$ cat config.mk
export PLATFORM = asap7
export DESIGN_NAME = mem_port_arbiter
export DESIGN_NICKNAME = d
export VERILOG_FILES = /design/src/rtl/mem_port_arbiter.sv
export SDC_FILE = /design/constraint.sdc
export NUM_CORES = 1
export LEC_CHECK = 0
export ABC_CLOCK_PERIOD_IN_PS = 580
export BUFFER_PORTS_ARGS = -buffer_cell BUFx2_ASAP7_75t_R
export CORE_ASPECT_RATIO = 1.2
export CORE_UTILIZATION = 53
export CORNER = TC
export CTS_BUF_LIST = BUFx4_ASAP7_75t_R
export DETAILED_ROUTE_END_ITERATION = 8
export MAX_ROUTING_LAYER = M5
export PLACE_DENSITY = 0.89
export RECOVER_POWER = 25
export SLEW_MARGIN = 10
export SYNTH_ARGS = -nofsm -noshare
export SYNTH_HDL_FRONTEND = slang
export SYNTH_SLANG_ARGS = --single-unit
export TNS_END_PERCENT = 100
$ cat constraint.sdc
# times in ps, capacitances in fF
create_clock -name clk -period 580 [get_ports clk]
set_clock_uncertainty 10 [all_clocks]
set_input_delay 116 -clock clk [delete_from_list [all_inputs] [get_ports clk]]
set_output_delay 116 -clock clk [all_outputs]
set_load 1 [all_outputs]
$ cat src/rtl/mem_port_arbiter.sv
// rtl/mem_port_arbiter.sv - two-port arbiter and cycle sequencer for the single-ported memory
module mem_port_arbiter #(
  parameter int DATA_W   = 16,
  parameter int ADDR_W   = 9,
  parameter int READ_LAT = 1,
  parameter int RR       = 1
) (
  input  logic              clk,
  input  logic              reset,
  input  logic              req0,
  input  logic              req1,
  input  logic [1:0]        cmd0,
  input  logic [1:0]        cmd1,
  input  logic [ADDR_W-1:0] addr0,
  input  logic [ADDR_W-1:0] addr1,
  input  logic [DATA_W-1:0] wdata0,
  input  logic [DATA_W-1:0] wdata1,
  output logic              gnt0,
  output logic              gnt1,
  output logic              done0,
  output logic              done1,
  output logic [DATA_W-1:0] rdata,
  output logic              busy,
  output logic [1:0]        mem_cmd,
  output logic [ADDR_W-1:0] mem_addr,
  output logic [DATA_W-1:0] write_data,
  input  logic [DATA_W-1:0] read_data
);

  localparam logic [1:0] CMD_NONE  = 2'b00;
  localparam logic [1:0] CMD_READ  = 2'b01;
  localparam logic [1:0] CMD_WRITE = 2'b10;

  localparam int              CNT_W    = (READ_LAT > 1) ? $clog2(READ_LAT) : 1;
  localparam logic [CNT_W-1:0] CNT_LAST = CNT_W'(READ_LAT - 1);

  typedef enum logic [1:0] {S_IDLE, S_ISSUE, S_WAIT, S_DONE} state_t;

  state_t           state;
  logic             winner;
  logic             last_winner;
  logic [CNT_W-1:0] wait_cnt;

  logic valid0;
  logic valid1;
  logic pick1;

  always_comb begin
    valid0 = req0 && ((cmd0 == CMD_READ) || (cmd0 == CMD_WRITE));
    valid1 = req1 && ((cmd1 == CMD_READ) || (cmd1 == CMD_WRITE));
    pick1  = 1'b0;
    if (valid0 && valid1)
      pick1 = (RR != 0) ? !last_winner : 1'b0;
    else
      pick1 = valid1;
  end

  // mem_cmd/mem_addr/write_data double as the latched request for the whole transaction.
  always_ff @(posedge clk) begin
    if (!reset) begin
      state       <= S_IDLE;
      winner      <= 1'b0;
      last_winner <= 1'b1;
      wait_cnt    <= '0;
      gnt0        <= 1'b0;
      gnt1        <= 1'b0;
      done0       <= 1'b0;
      done1       <= 1'b0;
      busy        <= 1'b0;
      rdata       <= '0;
      mem_cmd     <= CMD_NONE;
      mem_addr    <= '0;
      write_data  <= '0;
    end else begin
      gnt0  <= 1'b0;
      gnt1  <= 1'b0;
      done0 <= 1'b0;
      done1 <= 1'b0;
      case (state)
        S_IDLE: begin
          if (valid0 || valid1) begin
            state       <= S_ISSUE;
            busy        <= 1'b1;
            winner      <= pick1;
            last_winner <= pick1;
            gnt0        <= !pick1;
            gnt1        <= pick1;
            mem_cmd     <= pick1 ? cmd1   : cmd0;
            mem_addr    <= pick1 ? addr1  : addr0;
            write_data  <= pick1 ? wdata1 : wdata0;
          end
        end
        S_ISSUE: begin
          if (mem_cmd == CMD_WRITE) begin
            state   <= S_DONE;
            mem_cmd <= CMD_NONE;
            done0   <= !winner;
            done1   <= winner;
          end else begin
            state    <= S_WAIT;
            wait_cnt <= '0;
          end
        end
        S_WAIT: begin
          if (wait_cnt == CNT_LAST) begin
            state   <= S_DONE;
            rdata   <= read_data;
            mem_cmd <= CMD_NONE;
            done0   <= !winner;
            done1   <= winner;
          end else begin
            wait_cnt <= wait_cnt + 1'b1;
          end
        end
        S_DONE: begin
          state <= S_IDLE;
          busy  <= 1'b0;
        end
        default: begin
          state   <= S_IDLE;
          busy    <= 1'b0;
          mem_cmd <= CMD_NONE;
        end
      endcase
    end
  end

endmodule

==> results of run 1 <==
[worst max path at each step]
stage                                from                         end  depth (start not counted)
floorplan                         cmd1[1]  write_data[0]$_SDFFE_PN0P_                          6
global placement                    reset    mem_addr[0]$_SDFFE_PN0P_                          5
detailed placement                  reset  write_data[8]$_SDFFE_PN0P_                          5
CTS                 state[1]$_SDFFE_PN0P_     mem_cmd[1]$_SDFFE_PN0P_                          5
global route        state[1]$_SDFFE_PN0P_  write_data[8]$_SDFFE_PN0P_                          4
finish                              reset  write_data[8]$_SDFFE_PN0P_                          5
[synthesized netlist by cell type]
| cell type | instances | area, sq um |
|---|---|---|
| BUFx3 | 3 | 0.262 |
| AND3x2 | 1 | 0.102 |
| OR3x1 | 16 | 1.40 |
| BUFx12f | 1 | 0.262 |
| BUFx4f | 1 | 0.117 |
| BUFx2 | 10 | 0.729 |
| AND2x2 | 5 | 0.437 |
| AO22x2 | 1 | 0.146 |
| BUFx6f | 2 | 0.292 |
| AO32x1 | 25 | 2.92 |
| AND4x1 | 3 | 0.306 |
| AO21x1 | 12 | 1.05 |
| AO221x1 | 3 | 0.437 |
| AOI21x1 | 2 | 0.233 |
| AO21x2 | 18 | 1.84 |
| INVx1 | 57 | 2.49 |
| NAND2x1 | 3 | 0.262 |
| OA211x2 | 20 | 2.33 |
| AND3x1 | 7 | 0.612 |
| DFFHQNx1 | 52 | 15.2 |
| NAND3x2 | 1 | 0.292 |
| AND2x4 | 1 | 0.146 |
| XOR2x1 | 2 | 0.350 |
| OA21x2 | 3 | 0.306 |
| NAND3x1 | 1 | 0.160 |
| OAI21x1 | 1 | 0.117 |
[state kept, by name, indices dropped and copies added (netlist names)]
| name | cells |
|---|---|
| busy | 1 |
| done0 | 1 |
| done1 | 1 |
| gnt0 | 1 |
| gnt1 | 1 |
| last_winner | 1 |
| mem_addr | 9 |
| mem_cmd | 2 |
| rdata | 16 |
| state | 2 |
| winner | 1 |
| write_data | 16 |
[layer usage]
metal / routed length (um) / share of wire / vias up
M3: 321 / 0.44 / 205
M5: 87 / 0.12 / 0
M6: 0 / 0 / 0
M1: - / - / 1090
M2: 251 / 0.34 / 1329
M4: 73 / 0.099 / 74
M7: 0 / 0 / -
[cell families after synthesis]
group,Yosys count,synth area share
compound gates,85,0.286
xor+xnor,2,0.0107
buf+inv,74,0.127
flops,52,0.463
simple gates,38,0.113
[critical path, cell delays in order]
cell and delay (ps):
BUFx2 69, AND3x1 39, AND3x1 83, AO32x1 50, AO21x2 18
[cells in the final DEF, fill, tap and decap left out, types with 6 or more instances in the layout]
| master | n |
|---|---|
| BUFx2 | 121 |
| INVx1 | 57 |
| DFFHQNx1 | 52 |
| AO32x1 | 25 |
| OA211x2 | 20 |
| AO21x2 | 18 |
| OR3x1 | 16 |
| AO21x1 | 12 |
| AND3x1 | 8 |
| AND2x2 | 6 |
| BUFx4 | 6 |
[final cells by class]
| class | count | area share |
|---|---|---|
| Clock buffer | 6 | 0.0144 |
| Inverter | 57 | 0.0588 |
| Timing Repair Buffer | 121 | 0.208 |
| Sequential cell | 52 | 0.358 |
| Tap cell | 62 | 0.0426 |
| Clock inverter | 2 | 0.00344 |
| Multi-Input combinational cell | 125 | 0.315 |
[power groups by stage]
stage | logic (mW) | registers, mW | clock network [mW]
after floorplan | 0.0512 | 0.136 | 0
after global placement | 0.0699 | 0.138 | 0
after detailed placement | 0.0709 | 0.139 | 0
after CTS | 0.0712 | 0.134 | 0.0541
after global routing | 0.0742 | 0.134 | 0.0571
final | 0.0705 | 0.134 | 0.0542
==> metrics.md, run 1 <==
| Metric | Value |
|---|---|
| Status | `finished, final reports clean` |
| Netlist cell types | `26` |
| Crit Path Max Fanout | `51` |
| RSZ-0062 raised after global routing | `false` |
| Routed wire length | `734 um` |
| LEAKAGE | `37.9 nW` |
| Critical R2R Capture | `write_data[8]$_SDFFE_PN0P_` |
| Total number of vias | `2,698` |
| Resized cells post-CTS | `0` |
| Cells after Synth | `roughly 250` |
| Place WS | `204 ps` |
| TritonCTS clock tree | `done` |
| Final net count | `approximately 440` |
| Post-Route Utilization | `0.711` |
| Dpl cell area | `41.7 sq um` |
| Hold WS | `43.8 ps` |
| Switching power | `around 73 uW` |
| Residual DRC | `0` |
| Clk buf depth | `2` |
| Syn Nets | `325` |
| Hold Fails Final Rpt | `0` |
| Final Power | `about 260 uW` |
| Area occupied by multi-input gates | `13.4 sq um` |
| CP Capture Type | `register` |
| Finished Cell Area | `42.4 sq um` |
| PwrDens | `6100 mW/mm^2` |
| Setup Viol. Count Final | `0` |
| Routing usage on M3 | `0.173` |
| Pin count of the biggest net entering global routing | `52` |
| FP Rows | `31` |
| Die Y | `10.6 um` |
| Final Non-Filler Cells | `425` |
| Pre-Repair DR Iteration Count | `4` |
| Final period utilization | `0.606` |
| Setup CP Type | `input port to register` |
| Seq cells post-synth | `52` |
| Post-DP HPWL | `559 um` |
| Slew HR | `0.471` |
| Worst-Margin Slew | `~170 ps` |
| Max cap viols | `0` |
| Tmin final | `352 ps` |
| Worst reg2reg path depth | `4` |
| Vias in the first global route | `between 2,000 and 3,000` |
| Worst Hold Depth | `1` |
| GR Overflow Total | `0` |
| Internal power | `185 uW` |
| DR iter-0 viols | `roughly 40` |
| Fmax | `2840 MHz` |
| Register area | `between 15 and 20 sq um` |
| Starting Density | `0.549` |
| Clock sinks | `52` |
| Setup TNS Final | `0 ps` |
| DRT antenna net count | `0` |
| Reg clk slew, reported paths | `28 ps` |
| Mapped cell area | `roughly 33 sq um` |
| Max VDD drop | `1810 uV` |
| N_diodes | `0` |
| Hold Crit Start | `last_winner$_SDFFE_PN1P_` |
| Hold/Removal Path Class | `register to register` |
| Yosys warns | `1` |
| Fillers | `328` |
| Top Usage Layer GRT | `M2` |
| Syn avg cell area | `0.131 sq um` |
| Die ar. | `97.4 sq um` |
| H-tree depth reported by CTS | `2` |
| Placer Congestion | `0.588` |
| DR WL/cell | `1.73 um` |
| Area Overhead vs Synth | `29.4%` |
| Comb power frac | `0.273` |
| CTS root buf | `BUFx4` |
| CP Data Required Time | `617 ps` |
| Worst-Skew Late Latency | `58 ps` |
| GR Util M2 | `0.178` |
| Flop pwr share | `0.517` |
| R2r startpoint | `state[1]$_SDFFE_PN0P_` |
| Share of cells above drive strength 1 | `0.488` |
| Seq/Total Area, Yosys | `0.463` |
| Core area | `between 50 and 60 sq um` |
| Clock power share | `0.210` |
| Die span in x | `9.18 um` |
| Cts bufs inserted | `5` |
| Critical Path AT | `388 ps` |
| Hold Path End | `last_winner$_SDFFE_PN1P_` |
| Max Slew Vio Count | `0` |
| Post-route worst setup slack | `roughly 230 ps` |
| Placed Cells | `417` |
| I/O pin count | `122` |
| Cts hold-fix bufs | `0` |
| Setup Buffers After CTS | `0` |
| PortBufs | `between 100 and 150` |
| FF-to-FF setup slack | `between 200 and 250 ps` |
| GRT Total Usage | `0.119` |
| Sw frac | `0.283` |
| M4 Use GR | `0.0363` |
| Startpoint types | `input port` |
| First-pass GRT wire length | `between 1 and 1.5 mm` |
| Routed vias/inst | `6.35` |
Power figures use the tool's default switching activity.
==> inputs of run 2 (changes only) <==
--- a/config.mk
+++ b/config.mk
@@ -5,15 +5,15 @@
 export SDC_FILE = /design/constraint.sdc
 export NUM_CORES = 1
 export LEC_CHECK = 0
-export ABC_CLOCK_PERIOD_IN_PS = 580
+export ABC_CLOCK_PERIOD_IN_PS = 360
 export BUFFER_PORTS_ARGS = -buffer_cell BUFx2_ASAP7_75t_R
 export CORE_ASPECT_RATIO = 1.2
-export CORE_UTILIZATION = 53
+export CORE_UTILIZATION = 49
 export CORNER = TC
 export CTS_BUF_LIST = BUFx4_ASAP7_75t_R
 export DETAILED_ROUTE_END_ITERATION = 8
 export MAX_ROUTING_LAYER = M5
-export PLACE_DENSITY = 0.89
+export PLACE_DENSITY = 0.83
 export RECOVER_POWER = 25
 export SLEW_MARGIN = 10
 export SYNTH_ARGS = -nofsm -noshare
==> constraint.sdc (replaced) <==
# times in ps, capacitances in fF
create_clock -name clk -period 360 [get_ports clk]
set_clock_uncertainty 10 [all_clocks]
set_input_delay 72 -clock clk [delete_from_list [all_inputs] [get_ports clk]]
set_output_delay 72 -clock clk [all_outputs]
set_load 1 [all_outputs]
==> metrics.md, run 2 (synthesis results as in run 1) <==
| Metric | Value |
|---|---|
| DRT antenna net count | `0` |
| CP Data Required Time | `400 ps` |
| Setup TNS Final | `0 ps` |
| DR WL/cell | `1.69 um` |
| Fillers | `~350` |
| Routed wire length | `727 um` |
| Clock sinks | `52` |
| Crit Path Max Fanout | `17` |
| Routed vias/inst | `6.43` |
| Setup Buffers After CTS | `0` |
| Hold/Removal Path Class | `input port to register` |
| Setup Viol. Count Final | `0` |
| Resized cells post-CTS | `0` |
| Residual DRC | `0` |
| Cts hold-fix bufs | `0` |
| Max VDD drop | `2510 uV` |
| Hold WS | `19.6 ps` |
| Worst-Skew Late Latency | `58 ps` |
| Max cap viols | `0` |
| Status | `finished, final reports clean` |
| CTS root buf | `BUFx4` |
| Die span in x | `9.46 um` |
| Fmax | `3230 MHz` |
| Starting Density | `0.513` |
| Most common cell after layout, fill and taps aside | `BUFx2` |
| Critical Path AT | `349 ps` |
| Biggest regs | `rdata x16, write_data x16, mem_addr x9` |
| PortBufs | `121` |
| Worst-Margin Slew | `117 ps` |
| Cts bufs inserted | `5` |
| Setup CP Type | `register to register` |
| H-tree depth reported by CTS | `2` |
| Area Overhead vs Synth | `30.1%` |
| TritonCTS clock tree | `done` |
| Pre-Repair DR Iteration Count | `4` |
| Hold Crit Start | `addr0[3]` |
| Placer Congestion | `0.589` |
| Final period utilization | `0.859` |
| Tmin final | `309 ps` |
| Die ar. | `104 sq um` |
| R2r startpoint | `state[0]$_SDFFE_PN0P_` |
| FP Rows | `32` |
| Die Y | `around 11 um` |
| Final net count | `~440` |
| WL M2 | `243 um` |
| N_diodes | `0` |
| RSZ-0062 raised after global routing | `false` |
| GR Overflow Total | `0` |
| CP Capture Type | `register` |
| First-pass GRT wire length | `between 1 and 1.5 mm` |
| Clk buf depth | `2` |
| Commonest cells after routing, fill and taps aside | `BUFx2, INVx1, DFFHQNx1` |
| M4 WL | `94 um` |
| Max Slew Vio Count | `0` |
| Reg clk slew, reported paths | `30 ps` |
| Pin count of the biggest net entering global routing | `32` |
| GRT Total Usage | `0.113` |
| PwrDens | `9730 mW/mm^2` |
| Slew HR | `0.634` |
| DR iter-0 viols | `85` |
| M3 WL | `309 um` |
| Startpoint types | `register` |
| LEAKAGE | `38.1 nW` |
| Final Power | `415 uW` |
| Core area | `approximately 64 sq um` |
| Total number of vias | `about 2,800` |
| Vias in the first global route | `2,639` |
| Share of cells above drive strength 1 | `0.496` |
| Post-DP HPWL | `558 um` |
| Hold Fails Final Rpt | `0` |
| I/O pin count | `122` |
| Crit path launch | `state[0]$_SDFFE_PN0P_` |
[run 2: changes by cell type in the layout (fill, tap and decap cells not counted)]
cell / before / now
AND3x1: 8 / 7
AND3x2: 0 / 1
AO22x1: 1 / 0
AO22x2: 0 / 1
BUFx2: 121 / 122
BUFx3: 0 / 1
BUFx4: 6 / 5
INVx2: 1 / 2
INVx4: 1 / 0
INVx6: 0 / 1
[run 2: metal layers]
layer,part of all wire,global-route usage,up-vias
M7,0,-,-
M6,0,-,0
M5,0.11,0.0604,0
M4,0.13,0.0432,74
M3,0.43,0.157,226
M2,0.33,0.172,1365
M1,-,-,1093
[run 2: per-stage QoR]
| stage | worst slack (ps) | std cells | instance area (sq um) | utilization |
|---|---|---|---|---|
| after floorplan | 90.3 | 251 | 32.8 | - |
| after global placement | 45.0 | 421 | 42.0 | 0.656 |
| after detailed placement | 41.4 | 421 | 42.0 | 0.656 |
| after CTS | 50.6 | 429 | 42.7 | 0.668 |
| after global routing | 38.9 | 429 | 42.6 | 0.667 |
| final | 50.8 | 429 | 42.6 | 0.667 |
[run 2: worst paths after layout]
| path | to | slack [ps] | depth (start not counted) |
|---|---|---|---|
| setup / recovery | mem_cmd[1]$_SDFFE_PN0P_ | 51 | 5 |
| hold / removal | mem_addr[3]$_SDFFE_PN0P_ | 20 | 2 |
| setup reg to reg | mem_cmd[1]$_SDFFE_PN0P_ | 51 | 5 |
| hold reg to reg | last_winner$_SDFFE_PN1P_ | 43 | 1 |
[run 2: area by class of cell]
| cell class | instances | area, sq um | area share |
|---|---|---|---|
| inverters | 57 | 2.49 | 0.0585 |
| repair buffers | 123 | 8.98 | 0.211 |
| clock buffers | 5 | 0.510 | 0.0120 |
| well taps | 64 | 1.87 | 0.0438 |
| multi-input cells | 125 | 13.4 | 0.314 |
| clock inverters | 3 | 0.233 | 0.00547 |
| flip-flops and latches | 52 | 15.2 | 0.356 |
[run 2: power by group]
group	total [mW]	internal, mW	switching (mW)
registers	0.213	0.205	0.00833
clock network	0.0858	0.0289	0.0569
logic	0.116	0.0619	0.0540
[run 2: worst max-delay path, stage by stage (launching register included)]
cell	delay, ps
DFFHQNx1	97
INVx1	73
AND2x2	46
AO221x1	34
AOI21x1	13
AO32x1	25
==> inputs of run 3 (changes only) <==
--- a/config.mk
+++ b/config.mk
@@ -5,7 +5,7 @@
 export SDC_FILE = /design/constraint.sdc
 export NUM_CORES = 1
 export LEC_CHECK = 0
-export ABC_CLOCK_PERIOD_IN_PS = 360
+export ABC_CLOCK_PERIOD_IN_PS = 350
 export BUFFER_PORTS_ARGS = -buffer_cell BUFx2_ASAP7_75t_R
 export CORE_ASPECT_RATIO = 1.2
 export CORE_UTILIZATION = 49
==> constraint.sdc (replaced) <==
# times in ps, capacitances in fF
create_clock -name clk -period 350 [get_ports clk]
set_clock_uncertainty 10 [all_clocks]
set_input_delay 70 -clock clk [delete_from_list [all_inputs] [get_ports clk]]
set_output_delay 70 -clock clk [all_outputs]
set_load 1 [all_outputs]
==> metrics.md, run 3 (synthesis results as in run 1) <==
| Metric | Value |
|---|---|
| Status | `finished, final reports clean` |
| GR Overflow Total | `0` |
| Top Usage Layer GRT | `M2` |
| Hold/Removal Path Class | `input port to register` |
| DR WL/cell | `between 1.5 and 2 um` |
| Fillers | `366` |
| Max stage delay on crit path | `between 80 and 90 ps` |
| Setup Buffers After CTS | `0` |
| Reg clk slew, reported paths | `29 ps` |
| Clock power share | `0.208` |
| Vias in the first global route | `2,695` |
| Fmax | `3340 MHz` |
| N_diodes | `0` |
| Slew HR | `0.535` |
| Total number of vias | `2,713` |
| Share of cells above drive strength 1 | `0.492` |
| Most common cell after layout, fill and taps aside | `BUFx2` |
| Tmin final | `about 300 ps` |
| Clock sinks | `52` |
| Internal power | `308 uW` |
| CP bufs+invs | `1` |
| RSZ-0062 raised after global routing | `false` |
| Comb power frac | `0.281` |
| Post-DP HPWL | `570 um` |
| Biggest regs | `rdata x16, write_data x16, mem_addr x9` |
| Setup TNS Final | `0 ps` |
| Clk buf depth | `2` |
| CP Data Required Time | `around 390 ps` |
| GR Util M2 | `0.171` |
| Die span in x | `roughly 9.5 um` |
| Hold Fails Final Rpt | `0` |
| Cts bufs inserted | `5` |
| PwrDens | `10,000 mW/mm^2` |
| I/O pin count | `122` |
| Switching power | `121 uW` |
| First-pass GRT wire length | `1.18 mm` |
| H-tree depth reported by CTS | `2` |
| Area occupied by multi-input gates | `13.4 sq um` |
| Routed vias/inst | `6.31` |
| Final period utilization | `0.855` |
| Critical Path AT | `between 300 and 400 ps` |
| GRT Total Usage | `0.113` |
| Final net count | `between 400 and 500` |
| Die Y | `11.0 um` |
| Flop pwr share | `0.511` |
| Pin count of the biggest net entering global routing | `37` |
| Pre-Repair DR Iteration Count | `4` |
| Commonest cells after routing, fill and taps aside | `BUFx2, INVx1, DFFHQNx1` |
| Startpoint types | `register` |
| PortBufs | `121` |
| Setup Viol. Count Final | `0` |
| DR iter-0 viols | `65` |
| Max Slew Vio Count | `0` |
| Sw frac | `0.281` |
| Max cap viols | `0` |
| Resized cells post-CTS | `0` |
| Die ar. | `104 sq um` |
| LEAKAGE | `38.4 nW` |
| Crit Path Max Fanout | `25` |
| Setup CP Type | `register to register` |
| TritonCTS clock tree | `done` |
| FP Rows | `32` |
| Routed wire length | `around 740 um` |
| Critical path's slowest cell | `AND3x1` |
| Worst-Skew Late Latency | `57 ps` |
| Residual DRC | `0` |
| Cts hold-fix bufs | `0` |
| Final Power | `about 430 uW` |
| DRT antenna net count | `0` |
| Area Overhead vs Synth | `30.6%` |
| M4 Use GR | `0.0376` |
| Worst-path cell chain | `INVx1 -> NAND3x1 -> AND3x1 -> AO32x1 -> AO21x2` |
| Worst-Margin Slew | `149 ps` |
| Placer Congestion | `0.581` |
| CP top delay family | `simple AND/OR/NAND/NOR gates` |
| Starting Density | `0.513` |
| Register area | `15.2 sq um` |
| Core area | `about 64 sq um` |
| Max VDD drop | `2310 uV` |
| CP Capture Type | `register` |
| Routing usage on M3 | `0.160` |
| CTS root buf | `BUFx4` |
## run 3: worst paths after layout
path	startpoint	endpoint	slack (ps)	cells past startpoint
setup reg to reg	last_winner$_SDFFE_PN1P_	write_data[14]$_SDFFE_PN0P_	51	5
hold reg to reg	last_winner$_SDFFE_PN1P_	last_winner$_SDFFE_PN1P_	44	1
hold / removal	addr0[5]	mem_addr[5]$_SDFFE_PN0P_	19	2
setup / recovery	last_winner$_SDFFE_PN1P_	write_data[14]$_SDFFE_PN0P_	51	5
## run 3: area by class of cell
| cell class | instances | area share |
|---|---|---|
| Sequential cell | 52 | 0.354 |
| Multi-Input combinational cell | 125 | 0.314 |
| Timing Repair Buffer | 124 | 0.212 |
| Inverter | 57 | 0.0583 |
| Tap cell | 64 | 0.0436 |
| Clock buffer | 6 | 0.0143 |
| Clock inverter | 2 | 0.00341 |
## run 3: per-stage QoR
| stage | cells | hold slack (ps) | setup WS [ps] | utilization | cell area, sq um |
|---|---|---|---|---|---|
| final | 430 | 18.7 | 50.8 | 0.669 | 42.8 |
| after global routing | 430 | 15.6 | 37.6 | 0.669 | 42.8 |
| after CTS | 430 | 18.2 | 70.6 | 0.670 | 42.8 |
| after detailed placement | 422 | 44.4 | 34.0 | 0.658 | 42.0 |
| after global placement | 422 | 43.5 | 37.3 | 0.658 | 42.0 |
| after floorplan | 251 | 41.3 | 82.3 | - | 32.8 |
## run 3: power by group through the flow
stage | clock network, mW | registers [mW] | logic, mW
2_1_floorplan | 0 | 0.225 | 0.0848
3_5_place_dp | 0 | 0.227 | 0.121
5_1_grt | 0.0946 | 0.220 | 0.127
3_3_place_gp | 0 | 0.227 | 0.120
4_1_cts | 0.0902 | 0.219 | 0.121
6_report | 0.0893 | 0.219 | 0.120
## run 3: routing by layer
layer | vias up | wire [um]
M7 | - | 0
M6 | 0 | 0
M5 | 0 | 84
M4 | 70 | 76
M3 | 192 | 314
M2 | 1356 | 261
M1 | 1095 | -
## run 3: worst register-to-register path, stage delays in order (launching register included)
cell and delay (ps):
DFFHQNx1 62, INVx1 22, NAND3x1 33, AND3x1 90, AO32x1 56, AO21x2 18
